The PDK used here is IHP SG13G2 with a modified .lib file: the timing, capacitance and power values were changed, while the .lef, .gds and wire RC files are unchanged. All results below are for the modified .lib, and differ from what the original PDK gives.

File: src/rtl/jk_excitation_sequencer.sv
// jk_excitation_sequencer
//   Drives a bank of external JK flip-flops so that the bank moves to a
//   requested target state. Keeps a shadow copy of the bank state, derives
//   J/K per bit from the excitation table, strobes the bank once, waits
//   SETTLE cycles and then checks the read-back Q outputs against the shadow.
//   A mismatch raises a sticky error, bumps a saturating counter and
//   resynchronises the shadow to what the bank actually holds.
//
// Ports
//   CLK, RST_N   clock, asynchronous active-low reset
//   TGT          requested next bank state, qualified by TGT_VALID
//   TGT_READY    high only while idle; accept = TGT_VALID & TGT_READY
//   Q_FB         Q outputs read back from the bank
//   ERR_CLR      synchronous clear of ERR / MISCNT
//   J, K, JK_EN  registered drive, valid for the single strobe cycle
//   SHADOW       modelled bank state
//   ERR, MISCNT  sticky mismatch flag, saturating mismatch count
module jk_excitation_sequencer #(
   parameter int unsigned       WIDTH     = 8,
   parameter int unsigned       SETTLE    = 2,
   parameter logic              XFILL     = 1'b0,
   parameter logic [WIDTH-1:0]  RESET_VAL = '0
) (
   input  logic             CLK,
   input  logic             RST_N,
   input  logic [WIDTH-1:0] TGT,
   input  logic             TGT_VALID,
   output logic             TGT_READY,
   input  logic [WIDTH-1:0] Q_FB,
   input  logic             ERR_CLR,
   output logic [WIDTH-1:0] J,
   output logic [WIDTH-1:0] K,
   output logic             JK_EN,
   output logic [WIDTH-1:0] SHADOW,
   output logic             ERR,
   output logic [7:0]       MISCNT
);

   typedef enum logic [1:0] {IDLE, DRIVE, WAIT, CHECK} state_t;

   // Last WAIT count value; unused when SETTLE is 0 because WAIT is skipped.
   localparam logic [3:0] WAIT_LAST = (SETTLE == 0) ? 4'd0 : 4'(SETTLE - 1);

   state_t           state, state_nxt;
   logic [3:0]       wait_cnt;
   logic [WIDTH-1:0] tgt_q;
   logic [WIDTH-1:0] j_nxt, k_nxt;
   logic             accept, mismatch;

   assign TGT_READY = (state == IDLE);
   assign accept    = TGT_READY & TGT_VALID;
   assign mismatch  = (state == CHECK) && (Q_FB != SHADOW);

   // Excitation table: a bit currently 0 only needs J (K free), a bit
   // currently 1 only needs K (J free); free inputs take XFILL.
   assign j_nxt = (~SHADOW & TGT)  | (SHADOW  & {WIDTH{XFILL}});
   assign k_nxt = (SHADOW  & ~TGT) | (~SHADOW & {WIDTH{XFILL}});

   always_ff @(posedge CLK or negedge RST_N) begin
      if (!RST_N) state <= IDLE;
      else        state <= state_nxt;
   end

   always_comb begin
      state_nxt = state;
      case (state)
         IDLE:    if (TGT_VALID) state_nxt = DRIVE;
         DRIVE:   state_nxt = (SETTLE == 0) ? CHECK : WAIT;
         WAIT:    if (wait_cnt == WAIT_LAST) state_nxt = CHECK;
         CHECK:   state_nxt = IDLE;
         default: state_nxt = IDLE;
      endcase
   end

   always_ff @(posedge CLK or negedge RST_N) begin
      if (!RST_N) wait_cnt <= '0;
      else if (state == WAIT) wait_cnt <= wait_cnt + 4'd1;
      else wait_cnt <= '0;
   end

   // J/K/JK_EN are loaded on accept so they are valid exactly during DRIVE,
   // and fall back to zero on the following edge.
   always_ff @(posedge CLK or negedge RST_N) begin
      if (!RST_N) begin
         tgt_q <= RESET_VAL;
         J     <= '0;
         K     <= '0;
         JK_EN <= 1'b0;
      end else begin
         J     <= '0;
         K     <= '0;
         JK_EN <= 1'b0;
         if (accept) begin
            tgt_q <= TGT;
            J     <= j_nxt;
            K     <= k_nxt;
            JK_EN <= 1'b1;
         end
      end
   end

   // A mismatch outranks ERR_CLR: the clear is applied first, then the new
   // mismatch is recorded, leaving ERR=1 and MISCNT=1.
   always_ff @(posedge CLK or negedge RST_N) begin
      if (!RST_N) begin
         SHADOW <= RESET_VAL;
         ERR    <= 1'b0;
         MISCNT <= '0;
      end else begin
         if (state == DRIVE) SHADOW <= tgt_q;
         if (mismatch) begin
            SHADOW <= Q_FB;
            ERR    <= 1'b1;
            if (ERR_CLR)               MISCNT <= 8'd1;
            else if (MISCNT != 8'hFF)  MISCNT <= MISCNT + 8'd1;
         end else if (ERR_CLR) begin
            ERR    <= 1'b0;
            MISCNT <= '0;
         end
      end
   end

endmodule
File: config.mk
export PLATFORM = ihp-sg13g2
export DESIGN_NAME = jk_excitation_sequencer
export DESIGN_NICKNAME = d
export VERILOG_FILES = /design/src/rtl/jk_excitation_sequencer.sv
export SDC_FILE = /design/constraint.sdc
export NUM_CORES = 1
export LEC_CHECK = 0
export ABC_CLOCK_PERIOD_IN_PS = 3750
export BUFFER_PORTS_ARGS = -buffer_cell sg13g2_buf_4
export CORE_MARGIN = 18
export CORE_UTILIZATION = 45
export CTS_CLUSTER_SIZE = 4
export DETAILED_ROUTE_END_ITERATION = 8
export LIB_FILES = /design/modified/sg13g2_stdcell_typ_1p20V_25C.lib
export PLACE_DENSITY = 0.67
export SLEW_MARGIN = 0
export SYNTH_ARGS = -nofsm -noshare
export SYNTH_HDL_FRONTEND = slang
export SYNTH_SLANG_ARGS = --single-unit
File: constraint.sdc
create_clock -name CLK -period 3.75 [get_ports CLK]
set_input_delay 0.1875 -clock CLK [delete_from_list [all_inputs] [get_ports CLK]]
set_output_delay 0.1875 -clock CLK [all_outputs]
set_load 0.005 [all_outputs]
File: ihp-sg13g2_excerpts/config.mk
# Excerpt of ihp-sg13g2/config.mk
# The design's config.mk overrides what is set with ?=.
export DONT_USE_CELLS += \
sg13g2_lgcp_1 \
sg13g2_sighold \
sg13g2_slgcp_1 \
sg13g2_dfrbp_2
export IO_PLACER_V ?= Metal2
export IO_PLACER_H ?= Metal3
export CORE_MARGIN ?= 17.5
export PLACE_DENSITY ?= 0.65
export MIN_ROUTING_LAYER    ?= Metal2
export MAX_ROUTING_LAYER    ?= Metal5
File: ihp-sg13g2_excerpts/tech.lef
# Excerpt of ihp-sg13g2/lef/sg13g2_tech.lef
LAYER Metal1
  TYPE ROUTING ;
  DIRECTION HORIZONTAL ;
  PITCH 0.42 ;
  WIDTH 0.16 ;
END Metal1
LAYER Metal2
  TYPE ROUTING ;
  DIRECTION VERTICAL ;
  PITCH 0.48 ;
  WIDTH 0.20 ;
END Metal2
LAYER Metal3
  TYPE ROUTING ;
  DIRECTION HORIZONTAL ;
  PITCH 0.42 ;
  WIDTH 0.20 ;
END Metal3
LAYER Metal4
  TYPE ROUTING ;
  DIRECTION VERTICAL ;
  PITCH 0.48 ;
  WIDTH 0.20 ;
END Metal4
LAYER Metal5
  TYPE ROUTING ;
  DIRECTION HORIZONTAL ;
  PITCH 0.42 ;
  WIDTH 0.20 ;
END Metal5
# Excerpt of ihp-sg13g2/lef/sg13g2_stdcell.lef
SITE CoreSite
  CLASS CORE ;
  SIZE 0.48 BY 3.78 ;
END CoreSite
File: ihp-sg13g2_excerpts/setRC.tcl
# Excerpt of ihp-sg13g2/setRC.tcl
# kohm/um and pF/um, for estimates until the routed wires are extracted.
set_layer_rc -layer Metal2 -resistance 2.53519E-03 -capacitance 1.69121E-04
set_layer_rc -layer Metal3 -resistance 1.54329E-03 -capacitance 1.82832E-04
set_layer_rc -layer Metal4 -resistance 6.31424E-04 -capacitance 1.66454E-04
set_layer_rc -layer Metal5 -resistance 6.84051E-04 -capacitance 8.57431E-05
set_wire_rc -signal -resistance 2.07259E-03 -capacitance 1.73072E-04
set_wire_rc -clock -resistance 2.48603E-03 -capacitance 1.44812E-04
File: ihp-sg13g2_excerpts/modified/cells.lib
/* modified .lib (not the original values) */
/* Excerpt of the modified library that the flow read. It holds, for a selection of cell families,
   the type with the most total area after synthesis of run 1. Some cells of the worst setup path
   after synthesis of run 1 are included. Delay tables are given for some arcs of that path, cut to
   the rows and columns near its slews and loads. Where several tables fit an arc's edges, the
   slowest sets its delay; tables that set no delay on this path are left out. The other tables are
   samples, cut to their first index points. Everything else is left out. */
/* /design/modified/sg13g2_stdcell_typ_1p20V_25C.lib (modified) */
library (sg13g2_stdcell_typ_1p20V_25C) {
  delay_model : table_lookup;
  capacitive_load_unit (1,pf);
  leakage_power_unit : "1pW";
  time_unit : "1ns";
  voltage_unit : "1V";
  nom_voltage : 1.2;
  power_lut_template (POWER_7x7ds1) {
    variable_1 : input_transition_time;
    variable_2 : total_output_net_capacitance;
  }
  lu_table_template (TIMING_DELAY_7x7ds1) {
    variable_1 : input_net_transition;
    variable_2 : total_output_net_capacitance;
  }
  power_lut_template (passive_POWER_7x1ds1) {
    variable_1 : input_transition_time;
  }
  cell (sg13g2_a21oi_2) {
    area : 14.5152;
    pin (Y) {
      direction : "output";
      function : "!((A1*A2)+B1)";
      timing () {
        related_pin : "A1";
        timing_sense : negative_unate;
        timing_type : combinational;
        cell_fall (TIMING_DELAY_7x7ds1) {
          index_1 ("0.3294, 0.6408");
          index_2 ("0.001, 0.0468");
          values ( \
            "0.15904, 0.414427", \
            "0.208697, 0.547523" \
          );
        }
      }
    }
    pin (A1) {
      direction : "input";
      capacitance : 0.00575491;
    }
    pin (A2) {
      direction : "input";
      capacitance : 0.00601948;
    }
    pin (B1) {
      direction : "input";
      capacitance : 0.00558371;
    }
  }
  cell (sg13g2_a221oi_1) {
    area : 14.5152;
    pin (Y) {
      direction : "output";
      function : "!((A1*A2)+(B1*B2)+C1)";
      timing () {
        related_pin : "B2";
        timing_sense : negative_unate;
        timing_type : combinational;
        when : "(A1 * !A2 * B1 * !C1)";
        cell_rise (TIMING_DELAY_7x7ds1) {
          index_1 ("0.174, 0.3294");
          index_2 ("0.001, 0.0234");
          values ( \
            "0.240958, 0.557442", \
            "0.29079, 0.636463" \
          );
        }
      }
    }
    pin (A1) {
      direction : "input";
      capacitance : 0.00293688;
    }
    pin (A2) {
      direction : "input";
      capacitance : 0.00297245;
    }
    pin (B1) {
      direction : "input";
      capacitance : 0.00289528;
    }
    pin (B2) {
      direction : "input";
      capacitance : 0.00299038;
    }
    pin (C1) {
      direction : "input";
      capacitance : 0.00282734;
    }
  }
  cell (sg13g2_a22oi_1) {
    area : 10.8486;
    cell_leakage_power : 83.319;
    pin (Y) {
      direction : "output";
      function : "!((A1*A2)+(B1*B2))";
    }
    pin (A1) {
      direction : "input";
      capacitance : 0.00307257;
    }
    pin (A2) {
      direction : "input";
      capacitance : 0.00306473;
    }
    pin (B1) {
      direction : "input";
      capacitance : 0.00300749;
    }
    pin (B2) {
      direction : "input";
      capacitance : 0.00298524;
    }
  }
  cell (sg13g2_and3_1) {
    area : 12.7008;
    cell_leakage_power : 86.5306;
    pin (X) {
      direction : "output";
      function : "(A*B*C)";
      timing () {
        related_pin : "A";
        timing_sense : positive_unate;
        timing_type : combinational;
        cell_rise (TIMING_DELAY_7x7ds1) {
          index_1 ("0.0186, 0.0966");
          index_2 ("0.001, 0.0234");
          values ( \
            "0.12676, 0.233366", \
            "0.171597, 0.278923" \
          );
        }
      }
    }
    pin (A) {
      direction : "input";
      capacitance : 0.00291608;
    }
    pin (B) {
      direction : "input";
      capacitance : 0.00289157;
    }
    pin (C) {
      direction : "input";
      capacitance : 0.00290085;
    }
  }
  cell (sg13g2_buf_1) {
    area : 7.2576;
    cell_leakage_power : 107.007;
    pin (X) {
      direction : "output";
      function : "A";
      timing () {
        related_pin : "A";
        timing_sense : positive_unate;
        timing_type : combinational;
        cell_rise (TIMING_DELAY_7x7ds1) {
          index_1 ("0.0186, 0.0966");
          index_2 ("0.001, 0.0234");
          values ( \
            "0.0521859, 0.121081", \
            "0.087123, 0.156689" \
          );
        }
      }
    }
    pin (A) {
      direction : "input";
      capacitance : 0.00194652;
    }
  }
  cell (sg13g2_dfrbpq_1) {
    area : 48.9888;
    cell_leakage_power : 326.73;
    pin (Q) {
      direction : "output";
      function : "IQ";
      timing () {
        related_pin : "CLK";
        timing_sense : non_unate;
        timing_type : rising_edge;
        cell_fall (TIMING_DELAY_7x7ds1) {
          index_1 ("0.0186, 0.0966");
          index_2 ("0.001, 0.0234");
          values ( \
            "0.200571, 0.271853", \
            "0.249462, 0.320909" \
          );
        }
      }
    }
    pin (CLK) {
      direction : "input";
      capacitance : 0.00282507;
      internal_power () {
        rise_power (passive_POWER_7x1ds1) {
          index_1 ("0.0186, 0.0966");
          values ( \
            "0.019111, 0.0184427" \
          );
        }
      }
    }
    pin (D) {
      direction : "input";
      capacitance : 0.00144801;
    }
    pin (RESET_B) {
      direction : "input";
      capacitance : 0.00518839;
    }
    ff (IQ,IQN) {
      clear : "RESET_B'";
      clocked_on : "CLK";
      next_state : "D";
    }
  }
  cell (sg13g2_inv_1) {
    area : 5.4432;
    cell_leakage_power : 28.9815;
    pin (Y) {
      direction : "output";
      function : "!(A)";
      timing () {
        related_pin : "A";
        timing_sense : negative_unate;
        timing_type : combinational;
        cell_rise (TIMING_DELAY_7x7ds1) {
          index_1 ("0.0186, 0.0966");
          index_2 ("0.001, 0.0234");
          values ( \
            "0.0310527, 0.128194", \
            "0.0601484, 0.192342" \
          );
        }
      }
    }
    pin (A) {
      direction : "input";
      capacitance : 0.00332624;
    }
  }
  cell (sg13g2_mux2_2) {
    area : 19.9584;
    cell_leakage_power : 296.92;
    pin (X) {
      direction : "output";
      function : "(!S*A0)+(S*A1)";
      timing () {
        related_pin : "A0";
        timing_sense : positive_unate;
        timing_type : combinational;
        cell_rise (TIMING_DELAY_7x7ds1) {
          index_1 ("0.0186, 0.0966, 0.174");
          index_2 ("0.001, 0.0468, 0.078");
          values ( \
            "0.0819104, 0.152663, 0.192896", \
            "0.116197, 0.187357, 0.227524", \
            "0.141106, 0.21376, 0.253914" \
          );
        }
      }
    }
    pin (A0) {
      direction : "input";
      capacitance : 0.00329878;
    }
    pin (A1) {
      direction : "input";
      capacitance : 0.00342157;
    }
    pin (S) {
      direction : "input";
      capacitance : 0.00600019;
    }
  }
  cell (sg13g2_nand3_1) {
    area : 9.072;
    cell_leakage_power : 57.542;
    pin (Y) {
      direction : "output";
      function : "!(A*B*C)";
      timing () {
        related_pin : "A";
        timing_sense : negative_unate;
        timing_type : combinational;
        cell_rise (TIMING_DELAY_7x7ds1) {
          index_1 ("0.0186, 0.0966");
          index_2 ("0.001, 0.0234, 0.039");
          values ( \
            "0.0238253, 0.0831301, 0.123342", \
            "0.0458436, 0.123102, 0.164607" \
          );
        }
      }
      internal_power () {
        related_pin : "C";
        rise_power (POWER_7x7ds1) {
          index_1 ("0.0186, 0.0966");
          index_2 ("0.001, 0.0234");
          values ( \
            "0.00423763, 0.00425911", \
            "0.00385509, 0.00406686" \
          );
        }
      }
    }
    pin (A) {
      direction : "input";
      capacitance : 0.00276458;
    }
    pin (B) {
      direction : "input";
      capacitance : 0.00288911;
    }
    pin (C) {
      direction : "input";
      capacitance : 0.00286;
    }
  }
  cell (sg13g2_nor3_1) {
    area : 9.072;
    cell_leakage_power : 56.0996;
    pin (Y) {
      direction : "output";
      function : "!(A+B+C)";
    }
    pin (A) {
      direction : "input";
      capacitance : 0.00267977;
    }
    pin (B) {
      direction : "input";
      capacitance : 0.00268981;
    }
    pin (C) {
      direction : "input";
      capacitance : 0.0025799;
    }
  }
  cell (sg13g2_nor4_2) {
    area : 21.7728;
    pin (Y) {
      direction : "output";
      function : "!(A+B+C+D)";
      timing () {
        related_pin : "A";
        timing_sense : negative_unate;
        timing_type : combinational;
        cell_rise (TIMING_DELAY_7x7ds1) {
          index_1 ("0.0186, 0.0966, 0.174");
          index_2 ("0.001, 0.0468, 0.078");
          values ( \
            "0.171254, 0.594616, 0.878561", \
            "0.210456, 0.634665, 0.919629", \
            "0.236104, 0.664747, 0.950035" \
          );
        }
      }
    }
    pin (A) {
      direction : "input";
      capacitance : 0.0051254;
    }
    pin (B) {
      direction : "input";
      capacitance : 0.00508827;
    }
    pin (C) {
      direction : "input";
      capacitance : 0.00504813;
    }
    pin (D) {
      direction : "input";
      capacitance : 0.00492523;
    }
  }
  cell (sg13g2_o21ai_1) {
    area : 9.072;
    cell_leakage_power : 87.3816;
    pin (Y) {
      direction : "output";
      function : "!((A1+A2)*B1)";
      timing () {
        related_pin : "A1";
        timing_sense : negative_unate;
        timing_type : combinational;
        cell_rise (TIMING_DELAY_7x7ds1) {
          index_1 ("0.0186, 0.0966");
          index_2 ("0.001, 0.0234");
          values ( \
            "0.0755309, 0.252699", \
            "0.107744, 0.289316" \
          );
        }
      }
    }
    pin (A1) {
      direction : "input";
      capacitance : 0.00293325;
    }
    pin (A2) {
      direction : "input";
      capacitance : 0.00290632;
    }
    pin (B1) {
      direction : "input";
      capacitance : 0.00279238;
    }
  }
  cell (sg13g2_or2_1) {
    area : 9.072;
    cell_leakage_power : 62.0433;
    pin (X) {
      direction : "output";
      function : "(A+B)";
      timing () {
        related_pin : "A";
        timing_sense : positive_unate;
        timing_type : combinational;
        cell_rise (TIMING_DELAY_7x7ds1) {
          index_1 ("0.0186, 0.0966, 0.174");
          index_2 ("0.001, 0.0234");
          values ( \
            "0.0862411, 0.187182", \
            "0.143102, 0.244843", \
            "0.17977, 0.282842" \
          );
        }
      }
    }
    pin (A) {
      direction : "input";
      capacitance : 0.0025675;
    }
    pin (B) {
      direction : "input";
      capacitance : 0.002389;
    }
  }
  cell (sg13g2_xor2_1) {
    area : 14.5152;
    cell_leakage_power : 107.194;
    pin (X) {
      direction : "output";
      function : "(A^B)";
      timing () {
        related_pin : "A";
        timing_sense : positive_unate;
        timing_type : combinational;
        when : "!B";
        cell_fall (TIMING_DELAY_7x7ds1) {
          index_1 ("0.0966, 0.174");
          index_2 ("0.001, 0.0234, 0.039");
          values ( \
            "0.163215, 0.250781, 0.300607", \
            "0.190432, 0.280424, 0.330593" \
          );
        }
      }
      internal_power () {
        related_pin : "B";
        rise_power (POWER_7x7ds1) {
          index_1 ("0.0186, 0.0966, 0.174");
          index_2 ("0.001, 0.0234, 0.039");
          values ( \
            "0.0076442, 0.00719378, 0.00696092", \
            "0.00689454, 0.00683482, 0.00668437", \
            "0.00672711, 0.00674989, 0.00663947" \
          );
        }
      }
    }
    pin (A) {
      direction : "input";
      capacitance : 0.00620489;
    }
    pin (B) {
      direction : "input";
      capacitance : 0.00554646;
    }
  }
}
(results with the modified .lib)
# The excerpt's cells in the synthesized netlist of run 1
# synth_cell_usage
cell	count	area_um2
dfrbpq_1	48	2351.5
nand3_1	19	172.4
xor2_1	11	159.7
and3_1	12	152.4
nor3_1	12	108.9
a22oi_1	8	86.8
o21ai_1	8	72.6
inv_1	13	70.8
buf_1	7	50.8
nor4_2	2	43.5
a21oi_2	2	29.0
a221oi_1	2	29.0
mux2_2	1	20.0
or2_1	1	9.1
other types (11)	53	500.8
total	199	3857.1

# Cell delays on the worst setup path before layout of run 1
# Ideal clock, no wire load.
# synth_launch
path_type	reg-to-reg
launch_clock_arrival_ns	0.0000
# synth_arcs
cell	arc	edges	in_slew_ns	fanout	load_cap_pF	cell_delay_ns
dfrbpq_1	CLK to Q	rise to fall	0.0000	6	0.0225	0.2572
xor2_1	A to X	fall to fall	0.0989	1	0.0052	0.1804
nor4_2	A to Y	fall to rise	0.0879	10	0.0326	0.4988
a21oi_2	A1 to Y	rise to fall	0.5095	9	0.0283	0.3690
a221oi_1	B2 to Y	fall to rise	0.2784	1	0.0014	0.2810
# synth_path_end
arrival_time_ns	1.5865
t_required_ns	3.5338
path_slack_ns	1.9473

(results with the modified .lib)
==> metrics.txt, run 1 <==
status complete, no violations; DP HPWL ~5500 µm; Synth Warn # 1; final net count between 200 and 300; hold depth 2; vias in the first global route 1757; Num CTS Buffers 9; core footprint about 8400 µm²; PnR worst setup slack ~2000 ps; CTS tree done; Filler cells between 400 and 500; Max Cap Viol 0; Startpoint Class register; Setup Fix Bufs, Post-CTS 0; Simple-Gate Fraction of Synth Area a little under a quarter; final period utilization 45.9%; area delta synth->final 26.2%; # IOs 55; Worst Tran Pin Value 577 ps; share of layout cells above drive strength 1 between 20 and 25%; antenna cells 0; setup TNS 0 ps; commonest non-fill, non-tap cell in the layout buf_4; Final Skew ~3.7 ps; later-pin clock latency in the skew report 240 ps; post-synthesis compound-gate area fraction a little over 7%; synth unique cells 25; CP Capture Type register; Max FO, Critical Path 6; main combinational cell family by area after synthesis simple AND/OR/NAND/NOR gates; Fin Hold WS between 100 and 150 ps; most frequent cells in the layout buf_4 (63), dfrbpq_1 (48), buf_1 (20); clock root cell buf_4; pre-CTS WS between 2000 and 2500 ps; RSZ-0062 raised after global routing false; reg2reg path depth 6; Crit path required time 3800 ps; DRT iter0 DRCs ~130; GR Overflow Total 0; clk sinks 48; largest net degree at the start of global routing 9; Seq/Total Area, Yosys 61.0%; die width ~130 µm; CTS hold repair buffers 0; TAP cells 0; PortBufs 54; Pre-antenna DRT Iters 4; antenna-violating nets left 0; # rows 24; Die Y approximately 130 µm; xor and xnor area share after synthesis about 4.1%; CTS max path bufs 2; Starting Density between 40% and 50%; fmax between 500 and 600 MHz; drt via density ~6.2; WS Path Type reg -> reg; Syn Nets around 220; post-synthesis mux area share 0.988%; Yosys reg bits 48; via count roughly 1700; DRC 0; Leak 0.155 µW; minimum clock period 1720 ps; Detailed Route WL 7170 µm; Tightest Hold Check Type in -> reg; slew margin rel. 77.0%; maximum vdd ir drop ~3.2 mV; fin. max-slew vios 0; Synth Cell Area around 3900 µm²; Clock transition at path regs ~50 ps; Crit path arrival time 1770 ps; Syn Inst Count just under 200; gpl congestion approximately 0.49; GRT Resource Usage Total around 6.4%; initial antenna violation count 0; first-pass GRT wire length 11400 µm; Fin. Hold Viols 0; PwrDens 456 nW/µm²; die area ~17000 µm²; Syn Area/Cell ~19 µm²; post-cts resize count 0; # H-tree levels 3; max-fanout violation count 0; routed length per instance 26.1 µm; setup violators final 0
-- Yosys cell counts, drive strengths merged --
master  instances  area (µm²)
and2            1        9.07
o21ai           8        72.6
nand3b          2        25.4
nor4            4        65.3
nand2          14         102
dfrbpq         48        2350
nor2b           2        18.1
nor2            7        50.8
and4            4        58.1
and3           12         152
nand4           9        98.0
a221oi          2        29.0
mux2            2        38.1
a22oi           8        86.8
xor2           11         160
or2             1        9.07
buf             7        50.8
nor3           12         109
nand2b          5        45.4
nand3          19         172
inv            13        70.8
a21oi           8        83.5
-- routing by layer --
metal / vias to the layer above / share of wire (%) / track usage (%) / routed length, µm
Metal5: - / 0 / 0 / 0
Metal4: 0 / 1.2 / 0.0292 / 88
Metal3: 32 / 47 / 10.3 / 3340
Metal2: 768 / 52 / 15.8 / 3730
Metal1: 904 / - / - / -
-- sequential cells by signal (all words and copies together), names as in the netlist --
signal and count:
MISCNT 8, JK_EN 1, tgt_q 8, SHADOW 8
K 8, ERR 1, state 2, wait_cnt 4
J 8
-- path summary, 6_finish.rpt --
check	from	endpoint	slack [ps]
max	SHADOW[4]	MISCNT[2]	2030
min	TGT[7]	K[7]	120
max reg2reg	SHADOW[4]	MISCNT[2]	2030
min reg2reg	tgt_q[0]	tgt_q[0]	360
max in group asynchronous	RST_N	K[1]	2960
min in group asynchronous	RST_N	K[5]	190
-- cell families after synthesis --
logic type      after synthesis
mux                           2
compound gates               26
buf+inv                      20
xor+xnor                     11
simple gates                 92
flops                        48
-- where the power goes --
part	switching, µW	internal [µW]
clock network	103	118
registers	75.8	1520
logic	158	242
total	338	1880
-- final cells by class --
class | instances | area, µm² | share of cell area, %
Sequential cell | 48 | 2350 | 48.3
Multi-Input combinational cell | 131 | 1380 | 28.4
Timing Repair Buffer | 74 | 929 | 19.1
Clock buffer | 9 | 131 | 2.68
Inverter | 13 | 70.8 | 1.45
-- critical path, stage by stage, from the launching register on --
cell and delay, ps:
dfrbpq_1 330, xor2_1 190, nor4_2 360, nand2_1 190, buf_1 170, and4_1 150, nor3_1 140
-- stage by stage --
step / cells / instance area (µm²) / utilization [%] / total power [µW]
4_1_cts: 275 / 4870 / 58.2 / 2230
2_1_floorplan: 199 / 3860 / - / 1800
6_report: 275 / 4870 / 58.2 / 2220
5_1_grt: 275 / 4870 / 58.2 / 2300
3_3_place_gp: 266 / 4740 / 56.6 / 2010
3_5_place_dp: 266 / 4740 / 56.6 / 2010
Note: power is estimated with default switching activity, not from simulation.
==> run 2: changes to the inputs <==
Settings changed: ABC_CLOCK_PERIOD_IN_PS 3750 to 1500, PLACE_DENSITY 0.67 to 0.7.
Clock period 3.75 ns to 1.5 ns, I/O delays scaled along.
(results with the modified .lib)
==> run 2 against run 1 <==
Net effect:
- the flow now finishes with violations (negative setup slack)
- sequential share of layout area fell by 2.9 points
- combinational power increased to 3.1 times the previous value
- die area unchanged
- via count rose by 6.1%
- power rose to 2.6 times the previous value
- sequential cell count did not move
- non-clock buffer count rose by 33
==> metrics.txt, run 2 (synthesis results as in run 1) <==
status finished with violations; violated checks negative setup slack; RSZ-0062 raised after global routing true; later-pin clock latency in the skew report 240 ps (about the same); GR Overflow Total 0 (unchanged); area delta synth->final 34.8%; CTS max path bufs 2 (unchanged); setup violators final 2 (+2); Final Skew 4.74 ps (+1.09 ps); vias in the first global route 1891 (+7.6%); CP Capture Type register; fin. max-slew vios 0 (unchanged); setup TNS -12.0 ps (-12.0 ps); Die Y 129 µm (unchanged); RR Endpoint MISCNT[6]; PortBufs 54 (unchanged); gpl congestion 0.492 (+1.1%); fin area 5200 µm² (+6.9%); die width 129 µm (unchanged); PnR worst setup slack -6.51 ps (-2040 ps); Clock transition at path regs 50 ps (about the same); drt via density 5.76 (-7.1%); worst r2r src SHADOW[6]; routed length per instance 24.8 µm (-4.9%); Crit path arrival time 1580 ps (-190 ps); R2R Setup Slk -7 ps (-2040 ps); PwrDens 1120 nW/µm² (+140%); TAP cells 0 (unchanged); Starting Density 46.1% (unchanged); Leak 0.145 µW (-6.3%); largest net degree at the start of global routing 9 (unchanged); clock root cell buf_4; # H-tree levels 3 (unchanged); core footprint 8360 µm² (unchanged); Pre-antenna DRT Iters 4 (unchanged); minimum clock period 1510 ps (-214 ps); most frequent cells in the layout buf_4 (63), buf_1 (51), dfrbpq_1 (42); Fin. Hold Viols 0 (unchanged); slew margin rel. 88.4% (+11 points); clk sinks 48 (unchanged); Reg area 2360 µm² (+0.46%); Startpoint Class register; CTS tree done; fmax 664 MHz (+14%); initial antenna violation count 0 (unchanged); WS Path Type reg -> reg; DRC 0 (unchanged); placed instance area 4930 µm² (+4.2%); Hold Startpoint Q_FB[1]; die area 16500 µm² (unchanged); antenna cells 0 (unchanged); Num CTS Buffers 9 (unchanged); Max FO, Critical Path 5 (-1); first-pass GRT wire length 12100 µm (+6.7%); final net count 330 (+11%); share of layout cells above drive strength 1 26.8% (+2.0 points); area of the multi-input gates 1400 µm² (+1.3%); pre-CTS WS -56.1 ps (-2150 ps); # rows 24 (unchanged); Final Util 62.2% (+4.0 points); # IOs 55 (unchanged); DP HPWL 6030 µm (+10%); Filler cells 451 (+2.3%); via count 1808 (+6.1%); Crit path required time 1570 ps (-2230 ps); Detailed Route WL 7780 µm (+8.6%); maximum vdd ir drop 9.25 mV (+190%); hold depth 3 (+1); reg2reg path depth 8 (+2); Tightest Hold Check Type in -> reg; max-fanout violation count 0 (unchanged); Max Cap Viol 0 (unchanged); antenna-violating nets left 0 (unchanged); total power 5800 µW (+160%); final period utilization 100% (+55 points); commonest non-fill, non-tap cell in the layout buf_4; Worst Tran Pin Value 291 ps (-286 ps); GRT Resource Usage Total 6.80% (+0.45 points); DRT iter0 DRCs 89 (-31%); Worst Hold End SHADOW[1]
## run 2: changes by cell type in the layout (fill, tap and decap cells not counted), moves of 2 or more
cell      before  now
dfrbpq_2       0    6
nor3_1        12   10
nor3_2         0    2
buf_2          0    7
buf_1         20   51
dfrbpq_1      48   42
## run 2: metrics by stage
| step | std cells | hold WS, ps |
|---|---|---|
| 2_1_floorplan | 199 | 159 |
| 3_3_place_gp | 290 | 256 |
| 3_5_place_dp | 290 | 261 |
| 4_1_cts | 312 | 18.0 |
| 5_1_grt | 314 | 13.5 |
| 6_report | 314 | 25.6 |
## run 2: power breakdown
part / total [µW] / internal [µW] / switching, µW
combinational: 1220 / 715 / 510
sequential: 3950 / 3820 / 126
clock: 631 / 355 / 276
total: 5800 / 4890 / 911
## run 2: worst max-delay path by stage
| stage | from | to | slack, ps |
|---|---|---|---|
| 2_1_floorplan | SHADOW[7] | MISCNT[6] | -270 |
| 6_report | SHADOW[6] | MISCNT[6] | -7 |
| 3_5_place_dp | SHADOW[6] | SHADOW[6] | -60 |
| 4_1_cts | SHADOW[2] | MISCNT[4] | 0.6 |
| 5_1_grt | SHADOW[5] | MISCNT[6] | -120 |
| 3_3_place_gp | SHADOW[6] | SHADOW[7] | 30 |
## run 2: critical path, stage by stage (launching register included)
cell	delay, ps
dfrbpq_2	250
xor2_1	160
nor4_2	230
buf_2	140
a21oi_2	80
buf_2	100
buf_1	80
a21oi_2	110
nor2b_1	180
## run 2: routing by layer
metal,track usage [%],routed length (µm),part of all wire (%),vias up
Metal3,10.0,3360,43,25
Metal2,17.8,4260,55,805
Metal1,-,-,-,978
Metal5,0,0,0,-
Metal4,0.350,155,2.0,0
## run 2: area by class of cell
cell class | count | area share, %
multi-input combinational | 131 | 27.0
inverter | 13 | 1.36
clock buffer | 15 | 3.35
timing repair buffer | 107 | 22.9
sequential | 48 | 45.4
## run 2: repair_timing
item,in CTS,in global routing
hold buffers,1,0
gates resized for setup,1,3
setup buffers,6,2
pin swaps,4,9
hold endpoints to repair,1,0
setup endpoints to repair,15,15
==> run 3: changes to the inputs <==
Settings changed: CTS_BUF_LIST set to sg13g2_buf_8 sg13g2_buf_16, PLACE_DENSITY 0.7 to 0.75, SKIP_LAST_GASP set to 1.
(results with the modified .lib)
==> run 3 against run 2 <==
Net effect:
- the flow still finishes with violations (negative setup slack)
- largest power group unchanged
- global-route usage increased by 0.089 points
- largest cell class unchanged
- highest routed layer unchanged
- core utilization grew 0.17 points
- clock-buffer cell count down 6
- critical path type unchanged
==> metrics.txt, run 3 (synthesis results as in run 1) <==
gpl congestion 0.506 (+2.8%); commonest non-fill, non-tap cell in the layout buf_4; RSZ-0062 raised after global routing true; max-fanout violation count 0 (unchanged); clk sinks 48 (unchanged); maximum vdd ir drop 8.18 mV (-12%); Metal2 wire length 4220 µm (-0.89%); Tightest Hold Check Type in -> reg; Startpoint Class register; PwrDens 1170 nW/µm² (+4.8%); vias in the first global route 1896 (+0.26%); Filler cells 424 (-6.0%); Crit path arrival time 1540 ps (-40 ps); reg2reg path depth 8 (unchanged); Final Skew 2.65 ps (-2.09 ps); critical path's slowest cell nor4_2; Starting Density 46.1% (unchanged); clock root cell buf_8; Clock transition at path regs 30 ps (-20 ps); hold depth 2 (-1); Crit. path cell count 8 (unchanged); CTS hold repair buffers 0 (-1); Fin. Hold Viols 0 (unchanged); largest net degree at the start of global routing 9 (unchanged); fin area 5210 µm² (+0.28%); CP Capture Type register; # H-tree levels 3 (unchanged); violated checks negative setup slack; minimum clock period 1530 ps (+22.6 ps); final period utilization 102% (+1.5 points); PnR worst setup slack -29.1 ps (-22.6 ps); setup violators final 2 (unchanged); fin. max-slew vios 0 (unchanged); WL Metal3 3460 µm (+2.8%); DRC 0 (unchanged); Max Cap Viol 0 (unchanged); GR Overflow Total 0 (unchanged); area of the multi-input gates 1410 µm² (+0.65%); antenna cells 0 (unchanged); most frequent cells in the layout buf_4 (55), dfrbpq_1 (41), buf_1 (34); status finished with violations; Crit path required time 1510 ps (-60 ps); initial antenna violation count 0 (unchanged); via count 1809 (+0.055%); Buffers & Inverters on Critical Path 3 (unchanged); CTS tree done; worst path cell trace xor2_1 > nor4_2 > buf_1 > buf_2 > nand2_2 > buf_1 > a21oi_1 > nor3_1; CTS max path bufs 2 (unchanged); CP max stage delay 320 ps (+70 ps); Pre-antenna DRT Iters 4 (unchanged); final net count 320 (-3.0%); DRT iter0 DRCs 161 (+81%); core footprint 8360 µm² (unchanged); Max FO, Critical Path 7 (+2); slew margin rel. 88.1% (-0.26 points); TAP cells 0 (unchanged); Detailed Route WL 7910 µm (+1.7%); first-pass GRT wire length 12300 µm (+1.2%); placed instance area 4880 µm² (-1.0%); Final Util 62.4% (+0.17 points); Die Y 129 µm (unchanged); most used cell, CP buf_1; Leak 0.149 µW (+2.4%); PortBufs 54 (unchanged); later-pin clock latency in the skew report 180 ps (-60 ps); Reg area 2360 µm² (about the same); fmax 654 MHz (-1.5%); # rows 24 (unchanged); # IOs 55 (unchanged); drt via density 5.93 (+3.0%); DP HPWL 6140 µm (+1.9%); WS Path Type reg -> reg; Crit path max-delay family simple AND/OR/NAND/NOR gates; GRT Resource Usage Total 6.89% (+0.089 points); Worst Tran Pin Value 298 ps (+6.51 ps); antenna-violating nets left 0 (unchanged); Num CTS Buffers 9 (unchanged); Fin Hold WS 73.8 ps (+48.2 ps); die area 16500 µm² (unchanged); Metal4 wire length 228 µm (+47%); die width 129 µm (unchanged); share of layout cells above drive strength 1 29.2% (+2.4 points); area delta synth->final 35.2%; routed length per instance 25.9 µm (+4.7%)
run 3: timing repair:
item / 4_1_cts / 5_1_grt
pin swaps: 1 / 8
setup buffers: 3 / 4
gates resized for setup: 1 / 9
endpoints found under the setup margin: 14 / 15
run 3: worst reg2reg max path, stage delays in order, from the launching register on:
cell and delay (ps):
dfrbpq_2 240, xor2_1 150, nor4_2 320, buf_1 140, buf_2 90, nand2_2 100, buf_1 100, a21oi_1 110
nor3_1 100
run 3: worst paths after layout:
check                           from   endpoint  slack, ps
setup / recovery           SHADOW[7]  MISCNT[5]        -30
hold / removal                TGT[7]       K[7]         70
setup reg to reg           SHADOW[7]  MISCNT[5]        -30
hold reg to reg             tgt_q[3]   tgt_q[3]        360
max in group asynchronous      RST_N       K[1]        840
min in group asynchronous      RST_N  SHADOW[7]        150
run 3: cell type report:
cell class,instances,share of cell area (%)
inverters,13,1.36
clock inverters,7,0.731
multi-input cells,131,27.1
repair buffers,97,21.4
clock buffers,9,4.07
flip-flops and latches,48,45.3
run 3: per-stage QoR:
| step | TNS [ps] | cells | power (µW) | setup WS [ps] |
|---|---|---|---|---|
| floorplan | -1460 | 199 | 4540 | -274 |
| global placement | 0 | 283 | 5130 | 16.4 |
| detailed placement | -199 | 283 | 5160 | -36.5 |
| CTS | 0 | 302 | 6090 | 29.4 |
| global route | -780 | 305 | 6310 | -119 |
| finish | -53.1 | 305 | 6100 | -29.1 |
run 3: metal layers:
layer | share of wire [%] | vias to the layer above | global-route usage, %
Metal3 | 44 | 35 | 10.7
Metal1 | - | 959 | -
Metal2 | 53 | 815 | 17.5
Metal5 | 0 | - | 0
Metal4 | 2.9 | 0 | 0.175
run 3: power by group:
group          internal (µW)  total, µW  switching [µW]
clock network            611        926             315
registers               3840       3970             130
logic                    695       1200             509
total                   5140       6100             955
